==> src/rtl/calc_core_seq_if.sv <==
// Request/response bundle between operand-entry logic and calc_core_seq.
// The master issues start/operation/operands; the slave returns the held result and status.
interface calc_core_seq_if #(
  parameter int W = 16
);
  logic             start;
  logic [2:0]       operation;
  logic [W-1:0]     operand_a;
  logic [W-1:0]     operand_b;
  logic [2*W-1:0]   result;
  logic             busy;
  logic             done;
  logic             error;

  modport master (
    output start, operation, operand_a, operand_b,
    input  result, busy, done, error
  );

  modport slave (
    input  start, operation, operand_a, operand_b,
    output result, busy, done, error
  );
endinterface

==> src/rtl/calc_core_seq.sv <==
// Iterative unsigned calculator core: MUL, DIV (quotient+remainder), SQRT and BIN2BCD
// share one accumulator/aux register pair, one operation at a time, start/busy/done handshake.
module calc_core_seq #(
  parameter int W          = 16,
  parameter int BCD_DIGITS = 5
) (
  input  logic           clk,
  input  logic           rst,
  calc_core_seq_if.slave bus
);
  localparam int HW = W / 2;
  localparam int BW = 4 * BCD_DIGITS;
  localparam int CW = $clog2(W);

  typedef enum logic [1:0] {S_IDLE, S_CALC, S_FINISH} state_e;
  typedef enum logic [2:0] {
    OP_MUL  = 3'd0,
    OP_DIV  = 3'd1,
    OP_SQRT = 3'd2,
    OP_BCD  = 3'd3
  } op_e;

  state_e         state_q, state_d;
  op_e            op_q, op_d;
  logic [CW-1:0]  cnt_q, cnt_d;
  logic [W-1:0]   b_q, b_d;
  logic [W-1:0]   aux_q, aux_d;
  logic [2*W-1:0] acc_q, acc_d;
  logic [2*W-1:0] result_q, result_d;
  logic           fault_q, fault_d;
  logic           error_q, error_d;
  logic           done_q, done_d;

  logic           req_ok;
  logic [CW-1:0]  last_iter;
  logic [W-1:0]   hi, lo;
  logic [2*W-1:0] step_acc, fin_result, acc_adj;
  logic [W-1:0]   step_aux;
  logic [W:0]     mul_sum, div_shift, div_diff;
  logic [W+1:0]   sq_rem_t, sq_trial;
  logic [W-1:0]   sq_sub;

  assign hi = acc_q[2*W-1:W];
  assign lo = acc_q[W-1:0];

  assign req_ok = (bus.operation <= 3'd3) &&
                  !((bus.operation == OP_DIV) && (bus.operand_b == '0));
  assign last_iter = (op_q == OP_SQRT) ? CW'(HW - 1) : CW'(W - 1);

  // One iteration of the selected algorithm. MUL/DIV/SQRT keep {hi,lo} in acc;
  // SQRT builds its root in aux, BIN2BCD shifts binary out of aux into BCD digits in acc.
  always_comb begin
    mul_sum   = {1'b0, hi} + (lo[0] ? {1'b0, b_q} : {(W+1){1'b0}});
    div_shift = {hi, lo[W-1]};
    div_diff  = div_shift - {1'b0, b_q};
    sq_rem_t  = {hi, lo[W-1:W-2]};
    sq_trial  = {aux_q, 2'b01};
    sq_sub    = W'(sq_rem_t - sq_trial);
    acc_adj   = acc_q;
    for (int i = 0; i < BCD_DIGITS; i++) begin
      if (acc_q[4*i +: 4] >= 4'd5) acc_adj[4*i +: 4] = acc_q[4*i +: 4] + 4'd3;
    end
    step_acc = acc_q;
    step_aux = aux_q;
    case (op_q)
      OP_MUL:  step_acc = {mul_sum, lo[W-1:1]};
      OP_DIV:  step_acc = div_diff[W] ? {div_shift[W-1:0], lo[W-2:0], 1'b0}
                                      : {div_diff[W-1:0],  lo[W-2:0], 1'b1};
      OP_SQRT: begin
        if (sq_rem_t >= sq_trial) begin
          step_acc = {sq_sub, lo[W-3:0], 2'b00};
          step_aux = {aux_q[W-2:0], 1'b1};
        end else begin
          step_acc = {sq_rem_t[W-1:0], lo[W-3:0], 2'b00};
          step_aux = {aux_q[W-2:0], 1'b0};
        end
      end
      // The acc MSB is always zero for legal BCD_DIGITS; rotating it into aux keeps every bit live.
      OP_BCD:  {step_acc, step_aux} = {acc_adj[2*W-2:0], aux_q, acc_adj[2*W-1]};
      default: ;
    endcase
  end

  assign fin_result = (op_q == OP_SQRT) ? {hi, {HW{1'b0}}, aux_q[HW-1:0]} : acc_q;

  always_comb begin
    // NOTE: every next-state variable gets a default first so no path leaves one unassigned (no latches).
    state_d  = state_q;
    op_d     = op_q;
    cnt_d    = cnt_q;
    b_d      = b_q;
    aux_d    = aux_q;
    acc_d    = acc_q;
    result_d = result_q;
    fault_d  = fault_q;
    error_d  = error_q;
    done_d   = 1'b0;
    case (state_q)
      S_IDLE: begin
        if (bus.start) begin
          fault_d = !req_ok;
          cnt_d   = '0;
          if (req_ok) begin
            state_d = S_CALC;
            op_d    = op_e'(bus.operation);
            b_d     = bus.operand_b;
            if (bus.operation == OP_BCD) begin
              acc_d = '0;
              aux_d = bus.operand_a;
            end else begin
              acc_d = {{W{1'b0}}, bus.operand_a};
              aux_d = '0;
            end
          end else begin
            state_d = S_FINISH;
          end
        end
      end
      S_CALC: begin
        acc_d = step_acc;
        aux_d = step_aux;
        cnt_d = cnt_q + CW'(1);
        if (cnt_q == last_iter) state_d = S_FINISH;
      end
      S_FINISH: begin
        state_d  = S_IDLE;
        done_d   = 1'b1;
        error_d  = fault_q;
        result_d = fault_q ? '0 : fin_result;
      end
      default: state_d = S_IDLE;
    endcase
  end

  always_ff @(posedge clk or posedge rst) begin
    if (rst) begin
      state_q  <= S_IDLE;
      op_q     <= OP_MUL;
      cnt_q    <= '0;
      b_q      <= '0;
      aux_q    <= '0;
      acc_q    <= '0;
      result_q <= '0;
      fault_q  <= 1'b0;
      error_q  <= 1'b0;
      done_q   <= 1'b0;
    end else begin
      // NOTE: non-blocking updates so every register samples the pre-edge values.
      state_q  <= state_d;
      op_q     <= op_d;
      cnt_q    <= cnt_d;
      b_q      <= b_d;
      aux_q    <= aux_d;
      acc_q    <= acc_d;
      result_q <= result_d;
      fault_q  <= fault_d;
      error_q  <= error_d;
      done_q   <= done_d;
    end
  end

  assign bus.busy   = (state_q != S_IDLE);
  assign bus.done   = done_q;
  assign bus.error  = error_q;
  assign bus.result = result_q;
endmodule

==> src/flat_wrapper.sv <==
// flat-port wrapper written by rule: the top's interface ports become plain ports
module calc_core_seq_flat 
#(
  parameter int W          = 16,
  parameter int BCD_DIGITS = 5
)
  (clk, rst, bus_start, bus_operation, bus_operand_a, bus_operand_b, bus_result, bus_busy, bus_done, bus_error);
  calc_core_seq_if #(.W(W)) bus_i ();
  input  logic clk;
  input  logic rst;
  input wire logic [$bits(bus_i.start)-1:0] bus_start;
  input wire logic [$bits(bus_i.operation)-1:0] bus_operation;
  input wire logic [$bits(bus_i.operand_a)-1:0] bus_operand_a;
  input wire logic [$bits(bus_i.operand_b)-1:0] bus_operand_b;
  output wire logic [$bits(bus_i.result)-1:0] bus_result;
  output wire logic [$bits(bus_i.busy)-1:0] bus_busy;
  output wire logic [$bits(bus_i.done)-1:0] bus_done;
  output wire logic [$bits(bus_i.error)-1:0] bus_error;
  assign bus_i.start = bus_start;
  assign bus_i.operation = bus_operation;
  assign bus_i.operand_a = bus_operand_a;
  assign bus_i.operand_b = bus_operand_b;
  assign bus_result = bus_i.result;
  assign bus_busy = bus_i.busy;
  assign bus_done = bus_i.done;
  assign bus_error = bus_i.error;
  calc_core_seq #(.W(W), .BCD_DIGITS(BCD_DIGITS)) u_core (.clk(clk), .rst(rst), .bus(bus_i));
endmodule
==> config.mk <==
export PLATFORM = asap7
export DESIGN_NAME = calc_core_seq_flat
export DESIGN_NICKNAME = d
export VERILOG_FILES = /design/src/rtl/calc_core_seq_if.sv /design/src/rtl/calc_core_seq.sv /design/src/flat_wrapper.sv
export SDC_FILE = /design/constraint.sdc
export NUM_CORES = 1
export LEC_CHECK = 0
export BUFFER_PORTS_ARGS = -buffer_cell BUFx2_ASAP7_75t_R
export CAP_MARGIN = 40
export CORE_ASPECT_RATIO = 2
export CORE_MARGIN = 1
export CORE_UTILIZATION = 40
export CORNER = TC
export DETAILED_ROUTE_END_ITERATION = 10
export GPL_ROUTABILITY_DRIVEN = 0
export GPL_TIMING_DRIVEN = 1
export PLACE_DENSITY = 0.66
export SLEW_MARGIN = 20
export SYNTH_ARGS = -nofsm -noshare
export SYNTH_HDL_FRONTEND = slang
export SYNTH_SLANG_ARGS = --single-unit
==> constraint.sdc <==
# times in ps, capacitances in fF
create_clock -name clk -period 1250 [get_ports clk]
set_clock_uncertainty 20 [all_clocks]
set_input_delay 187.5 -clock clk [delete_from_list [all_inputs] [get_ports clk]]
set_output_delay 187.5 -clock clk [all_outputs]
set_load 2 [all_outputs]
==> PnR_summary.wiki, run 1 <==
{| class="wikitable"
! Metric !! Value
|-
| Outcome || complete, no violations
|-
| M4 track demand over resource || 0.0222
|-
| DRC violation total after the first TritonRoute iteration || 456
|-
| Top cells by area in the synthesized netlist || DFFASRHQNx1_ASAP7_75t_R 27%, XNOR2x2_ASAP7_75t_R 6.9%, AO21x1_ASAP7_75t_R 6.3%, OA21x2_ASAP7_75t_R 5.3%, BUFx2_ASAP7_75t_R 3.9%
|-
| Site row count || about 100
|-
| Wire length after detailed routing || 4.03 mm
|-
| Min setup slack post-route || between 600 and 700 ps
|-
| Max Freq || 1.66 GHz
|-
| Beginning of the critical path || u_core.acc_q[16]
|-
| Cell Pwr Density || ~6200 nW/um2
|-
| Sink Count || 108
|-
| Post-synthesis cell type with the largest combined area || DFFASRHQNx1_ASAP7_75t_R
|-
| Unrepaired setup endpoints after global routing || false
|-
| Total Neg Setup Slack || 0 ps
|-
| Routed Antenna Nets || 0
|-
| Clock root buffer || BUFx8_ASAP7_75t_R
|-
| Via count of the first global-routing pass || 10800
|-
| R2R setup slack || 649 ps
|-
| Library cells used by synthesis || 53
|-
| Drt pass-1 iters || 4
|-
| # H-tree levels || 3
|-
| Maximum number of pins on one net before global-route repair || 57
|-
| Leakage power of the design || 118 nW
|-
| Warnings from Yosys || 1
|-
| CTS tree || built
|-
| Max_cap viols || 0
|-
| Hold bufs inserted after CTS || 0
|-
| Wire length of the first global-routing pass || 6.06 mm
|-
| Critical Path AT || 634 ps
|-
| Worst Reg-to-Reg Cells || 12
|-
| Required time of the worst setup path || 1283 ps
|-
| Cell count after synthesis || 1201
|-
| Mapped Area || 153 um2
|-
| Fraction of the yosys area taken by sequential cells || 0.267
|-
| Count of buffers inserted at the top-level ports || 72
|-
| Worst hold path class || reg2reg
|-
| Area of the core || between 300 and 400 um2
|-
| GRT overflow || 0
|-
| Crit path kind || reg2reg
|-
| Most frequent standard cell in the layout excluding fill and tap cells || INVx1_ASAP7_75t_R
|-
| Maximum net fanout on the critical path || 15
|-
| Max VDD drop || 1500 uV
|-
| Top cell type's share of synthesized area || 0.267
|-
| Worst-case setup slack after placement || approximately 640 ps
|-
| Clock period minus worst slack || 601 ps
|-
| Crit end category || register
|-
| Worst Setup Start Kind || register
|-
| Deepest clock path buffer count || 2
|-
| Highest-count cells in the layout ignoring fill and taps || 113 x INVx1_ASAP7_75t_R, 111 x AO21x1_ASAP7_75t_R, 108 x DFFASRHQNx1_ASAP7_75t_R, 108 x TIEHIx1_ASAP7_75t_R, 79 x OA21x2_ASAP7_75t_R
|-
| Global-route layer with the greatest usage || M2
|-
| Die extent in x || 15.8 um
|-
| Die Area || around 470 um2
|-
| Post-Synthesis Mean Instance Area || 0.128 um2
|-
| Max-slew headroom || 0.256
|-
| Worst R2R Start || u_core.acc_q[16]
|-
| Slew @ Worst Pin || 238 ps
|-
| Area added between synthesis and finish || 7.38%
|-
| Origin of the worst min-delay path || u_core.bus.result[5]
|-
| GR Layer Usage M3 || 0.216
|-
| Final routed wire length divided by cell count || 2.67 um
|-
| Clock Pin Slew Worst Setup and Hold Paths || 22 ps
|-
| Initial core utilization || 0.405
|-
| Count of unresolved DRC violations after routing || 0
|-
| All-layer global routing usage || 0.102
|-
| Total setup buffers inserted after CTS || 0
|-
| Die Ht || approximately 30 um
|-
| Post-cts resize count || 0
|-
| Post-detailed-route via-to-cell ratio || 8.12
|-
| Top Ports || 73
|-
| Number of diodes || 0
|-
| Hold Violations, Final || 0
|-
| Hold Path Stages || 1
|-
| Clk Latency, worst-skew pair || 60 ps
|-
| Max Transition Viols Final || 0
|-
| Net total in the final layout || between 1000 and 1500
|-
| HPWL after detailed placement || 3.01 mm
|-
| Number of failing setup endpoints in the final timing report || 0
|-
| Filler cells || 1894
|-
| Period utilisation layout || 0.481
|-
| Total clock buffers created by CTS || 9
|-
| Routing usage on M2 || 0.237
|-
| Number of register bits inferred by synthesis || between 100 and 150
|-
| Via total after detailed routing || 12200
|-
| Fraction of layout instances using a drive strength above 1 || 0.353
|}
## Yosys cell counts, drive strengths merged
library cell  number
AOI211             7
BUF              100
AO31               8
XNOR2             69
AND5               5
FA                 3
OA22               4
OR5                6
OA222              7
XOR2              10
OAI21             19
OR4               16
AO221             39
AOI221             4
AND2              69
AND4              10
OA221              1
AOI22              8
DFFASRHQN        108
AO222              3
TIEHI              1
INV              120
OAI22             20
OR2               30
OA21              79
MAJ               26
AO21             111
AOI21             33
AO33               1
OR3               48
NAND3              9
AO211              5
AO32              26
NOR2              25
OA31               4
AND3              56
NAND2             61
OA211             41
AO22               7
NOR3               2
## layer usage
metal,wire (um),up-vias,share of wire
M1,-,4390,-
M2,1410,6881,0.35
M3,2090,914,0.52
M4,451,56,0.11
M5,66,0,0.016
M6,0,0,0
M7,0,-,0
## sequential cells by signal, summed over array words and instances, names as in the netlist
name and cells:
u_core.acc_q 32, u_core.bus.result 32, u_core.aux_q 16, u_core.b_q 16, u_core.cnt_q 4, u_core.op_q 3
u_core.state_q 2, u_core.bus.done 1, u_core.bus.error 1, u_core.fault_q 1
## stage by stage
stage	power, mW	hold slack, ps	utilization	cells	area (um2)
global route	1.06	38.3	0.434	1507	165
global placement	0.938	37.1	0.426	1488	162
floorplan	0.875	35.1	-	1308	158
finish	1.02	36.8	0.434	1507	165
CTS	1.01	37.1	0.433	1504	164
detailed placement	0.945	37.6	0.426	1488	162
## path summary, 6_finish.rpt
check,end
worst max-delay path,u_core.acc_q[24]
worst min-delay path,u_core.bus.result[5]
worst max register to register,u_core.acc_q[24]
worst min register to register,u_core.bus.result[5]
max in group asynchronous,u_core.bus.result[30]
min in group asynchronous,u_core.bus.done
## cell type report
cell class,count,area (um2),area share
Multi-Input combinational cell,872,99.0,0.601
Sequential cell,108,40.9,0.249
Timing Repair Buffer,79,6.21,0.0377
Tap cell,204,5.95,0.0361
Inverter,120,5.41,0.0328
Tie cell,108,4.72,0.0287
Clock buffer,10,1.65,0.0100
Clock inverter,6,0.875,0.00531
## power by group
| group | switching [mW] | internal (mW) | leakage [nW] | total, mW |
|---|---|---|---|---|
| clock | 0.0403 | 0.0287 | 3.08 | 0.0691 |
| combinational | 0.342 | 0.350 | 97.2 | 0.692 |
| sequential | 0.103 | 0.160 | 18.1 | 0.263 |
| total | 0.485 | 0.539 | 118 | 1.02 |
## kinds of logic (layout without fill, tap and decap cells)
kind of cell | count (synthesis) | count (layout) | share of synthesized area
and+or+nand+nor | 337 | 337 | 0.204
buffers and inverters | 220 | 215 | 0.0876
other | 1 | 108 | 0.000285
DFF | 108 | 108 | 0.267
xor gates and xnor gates | 79 | 79 | 0.0829
adders and majority gates | 29 | 29 | 0.0262
AOI/OAI and AO/OA | 427 | 427 | 0.333
## worst max-delay path, stage by stage (launching register included)
cell                     delay [ps]
DFFASRHQNx1_ASAP7_75t_R         110
INVx1_ASAP7_75t_R                58
FAx1_ASAP7_75t_R                 44
INVx1_ASAP7_75t_R                17
MAJx2_ASAP7_75t_R                32
AO221x1_ASAP7_75t_R              42
AO21x1_ASAP7_75t_R               38
AND3x1_ASAP7_75t_R               23
OR4x1_ASAP7_75t_R                63
OA211x2_ASAP7_75t_R              59
XNOR2x1_ASAP7_75t_R              22
AO221x1_ASAP7_75t_R              31
AO32x1_ASAP7_75t_R               32
Power figures use the tool's default switching activity.
==> run 2, diff against run 1 <==
--- a/config.mk
+++ b/config.mk
@@ -5,6 +5,7 @@
 export SDC_FILE = /design/constraint.sdc
 export NUM_CORES = 1
 export LEC_CHECK = 0
+export ABC_AREA = 1
 export BUFFER_PORTS_ARGS = -buffer_cell BUFx2_ASAP7_75t_R
 export CAP_MARGIN = 40
 export CORE_ASPECT_RATIO = 2
@@ -14,7 +15,7 @@
 export DETAILED_ROUTE_END_ITERATION = 10
 export GPL_ROUTABILITY_DRIVEN = 0
 export GPL_TIMING_DRIVEN = 1
-export PLACE_DENSITY = 0.66
+export PLACE_DENSITY = 0.68
 export SLEW_MARGIN = 20
 export SYNTH_ARGS = -nofsm -noshare
 export SYNTH_HDL_FRONTEND = slang
==> constraint.sdc (replaced) <==
# times in ps, capacitances in fF
create_clock -name clk -period 550 [get_ports clk]
set_clock_uncertainty 20 [all_clocks]
set_input_delay 82.5 -clock clk [delete_from_list [all_inputs] [get_ports clk]]
set_output_delay 82.5 -clock clk [all_outputs]
set_load 2 [all_outputs]
==> PnR_summary.wiki, run 2 <==
{| class="wikitable"
! Metric !! Value
|-
| Number of register bits inferred by synthesis || 108
|-
| Area of the core || 394 um2
|-
| Post-synthesis cell type with the largest combined area || DFFASRHQNx1_ASAP7_75t_R
|-
| Most frequent standard cell in the layout excluding fill and tap cells || NAND2x1_ASAP7_75t_R
|-
| Deepest clock path buffer count || 2
|-
| Top cells by area in the synthesized netlist || DFFASRHQNx1_ASAP7_75t_R 26%, NAND2x1_ASAP7_75t_R 10%, OAI21x1_ASAP7_75t_R 7.9%, NOR2x1_ASAP7_75t_R 6.6%, AOI21x1_ASAP7_75t_R 6.3%
|-
| Highest-count cells in the layout ignoring fill and taps || 190 x NAND2x1_ASAP7_75t_R, 175 x INVx1_ASAP7_75t_R, 119 x NOR2x1_ASAP7_75t_R, 108 x DFFASRHQNx1_ASAP7_75t_R, 108 x TIEHIx1_ASAP7_75t_R
|-
| Top Ports || 73
|-
| Max VDD drop || 3750 uV
|-
| Fraction of the yosys area taken by sequential cells || 0.258
|-
| Cell count after synthesis || 1329
|-
| Number of diodes || 0
|-
| Synth top cells by count || 190 x NAND2x1_ASAP7_75t_R, 176 x INVx1_ASAP7_75t_R, 119 x NOR2x1_ASAP7_75t_R, 108 x DFFASRHQNx1_ASAP7_75t_R, 107 x OAI21x1_ASAP7_75t_R
|-
| Worst hold path endpoint || u_core.b_q[8]
|-
| Top cell type's share of synthesized area || 0.258
|-
| M4 track demand over resource || 0.0182
|-
| Sink Count || 108
|-
| Final routed wire length divided by cell count || 2.21 um
|-
| Hold Violations, Final || 0
|-
| Die Area || 486 um2
|-
| Post-detailed-route via-to-cell ratio || 7.12
|-
| Max Freq || 2.21 GHz
|-
| Worst Reg-to-Reg Cells || 14
|-
| Area added between synthesis and finish || 8.63%
|-
| Clock Pin Slew Worst Setup and Hold Paths || around 20 ps
|-
| GRT overflow || 0
|-
| HPWL after detailed placement || 2.91 mm
|-
| Clk Latency, worst-skew pair || 59 ps
|-
| Library cells used by synthesis || 42
|-
| Crit end category || register
|-
| Hold bufs inserted after CTS || 0
|-
| Worst Setup Start Kind || register
|-
| Wire length after detailed routing || 3.69 mm
|-
| Count of unresolved DRC violations after routing || 0
|-
| Hold Path Stages || 2
|-
| Total setup buffers inserted after CTS || 0
|-
| Clock root buffer || BUFx8_ASAP7_75t_R
|-
| Die Ht || 30.2 um
|-
| CTS tree || built
|-
| R2R setup slack || 97 ps
|-
| Drt pass-1 iters || 4
|-
| Post-route core utilization || 0.438
|-
| Worst hold path class || in2reg
|-
| Max Transition Viols Final || 0
|-
| Count of buffers inserted at the top-level ports || 72
|-
| Total clock buffers created by CTS || 9
|-
| Warnings from Yosys || 1
|-
| Total power after layout || 2.59 mW
|-
| Required time of the worst setup path || ~570 ps
|-
| Unrepaired setup endpoints after global routing || false
|-
| Die extent in x || about 16 um
|-
| Leakage power of the design || 120 nW
|-
| GR Layer Usage M3 || 0.180
|-
| Wire length of the first global-routing pass || 5.69 mm
|-
| Maximum net fanout on the critical path || 12
|-
| Post-Synthesis Mean Instance Area || 0.120 um2
|-
| Most numerous cell in the Yosys netlist || NAND2x1_ASAP7_75t_R
|-
| Origin of the worst min-delay path || bus_operand_b[8]
|-
| Total Neg Setup Slack || 0 ps
|-
| Crit Reg-Reg Endpoint || u_core.acc_q[16]
|-
| Clock period minus worst slack || 453 ps
|-
| Post-cts resize count || 0
|-
| Fraction of layout instances using a drive strength above 1 || 0.222
|-
| # H-tree levels || 3
|-
| Critical Path AT || 476 ps
|-
| Via total after detailed routing || 11900
|-
| Initial core utilization || 0.403
|-
| Register area || roughly 41 um2
|-
| Post-synth ARST share || 1.00
|-
| Mapped Area || 159 um2
|-
| Max-slew headroom || 0.215
|-
| Global-route layer with the greatest usage || M2
|-
| All-layer global routing usage || 0.0925
|-
| Site row count || 104
|-
| Main synth FF type || DFFASRHQNx1_ASAP7_75t_R
|-
| Worst R2R Start || u_core.acc_q[23]
|-
| DRC violation total after the first TritonRoute iteration || 246
|-
| Net total in the final layout || 1502
|-
| Crit path kind || reg2reg
|-
| Filler cells || 2063
|-
| Area of combinational cells with multiple inputs || 101 um2
|-
| Maximum number of pins on one net before global-route repair || 52
|-
| Outcome || complete, no violations
|-
| Max_cap viols || 0
|-
| Cell Pwr Density || 15000 nW/um2
|-
| Number of failing setup endpoints in the final timing report || 0
|-
| Period utilisation layout || 0.823
|-
| Routing usage on M2 || 0.226
|-
| Routed Antenna Nets || 0
|-
| Slew @ Worst Pin || 251 ps
|-
| Via count of the first global-routing pass || 10500
|}
[run 2: cells by family (layout without fill, tap and decap cells)]
kind of cell | Yosys count | in the layout | share of synthesized area
simple gates | 432 | 432 | 0.249
compound gates | 423 | 423 | 0.302
buf+inv | 281 | 310 | 0.105
flops | 108 | 108 | 0.258
xor+xnor | 79 | 79 | 0.0799
fa+ha+maj | 5 | 5 | 0.00551
other cells | 1 | 108 | 0.000275
[run 2: worst max-delay path by stage]
| stage | from | to |
|---|---|---|
| floorplan | u_core.acc_q[0] | u_core.acc_q[23] |
| CTS | u_core.op_q[0] | u_core.acc_q[8] |
| detailed placement | u_core.acc_q[23] | u_core.acc_q[16] |
| global placement | u_core.acc_q[23] | u_core.acc_q[16] |
| global route | u_core.acc_q[23] | u_core.acc_q[16] |
| finish | u_core.acc_q[23] | u_core.acc_q[16] |
[run 2: layer usage]
layer / vias to the layer above / wire [um] / part of all wire
M5: 0 / 97 / 0.026
M3: 690 / 1770 / 0.48
M7: - / 0 / 0
M1: 4506 / - / -
M6: 0 / 0 / 0
M2: 6664 / 1440 / 0.39
M4: 45 / 386 / 0.10
[run 2: stage by stage]
step	hold WS [ps]	instance area [um2]	worst slack, ps	instances
floorplan	36.3	164	133	1436
global placement	39.1	170	93.5	1657
detailed placement	40.0	170	100	1658
CTS	22.0	173	98.2	1673
global route	21.8	173	78.2	1673
finish	27.4	173	97.2	1673
[run 2: area by class of cell]
| type | count | area share |
|---|---|---|
| clock buffer | 12 | 0.0119 |
| clock inverter | 3 | 0.00422 |
| timing repair buffer | 104 | 0.0480 |
| tap | 208 | 0.0351 |
| tie | 108 | 0.0274 |
| multi-input combinational | 939 | 0.586 |
| sequential | 108 | 0.237 |
| inverter | 191 | 0.0502 |
[run 2: where the power goes]
part           internal (mW)  switching, mW  leakage (nW)
logic                  0.774           1.12          98.6
registers              0.372          0.158          17.8
clock network         0.0764         0.0837          3.22
[run 2: worst max-delay path, stage by stage, from the launching register on]
cell	delay (ps)
DFFASRHQNx1_ASAP7_75t_R	85
INVx2_ASAP7_75t_R	39
NAND2x1_ASAP7_75t_R	27
INVx1_ASAP7_75t_R	15
AOI21x1_ASAP7_75t_R	25
OAI21x1_ASAP7_75t_R	25
INVx1_ASAP7_75t_R	17
OAI21x1_ASAP7_75t_R	14
AOI21x1_ASAP7_75t_R	50
BUFx6f_ASAP7_75t_R	40
NAND2x1_ASAP7_75t_R	10
AO21x1_ASAP7_75t_R	24
NAND2x1_ASAP7_75t_R	13
OAI21x1_ASAP7_75t_R	15
NAND2x2_ASAP7_75t_R	14
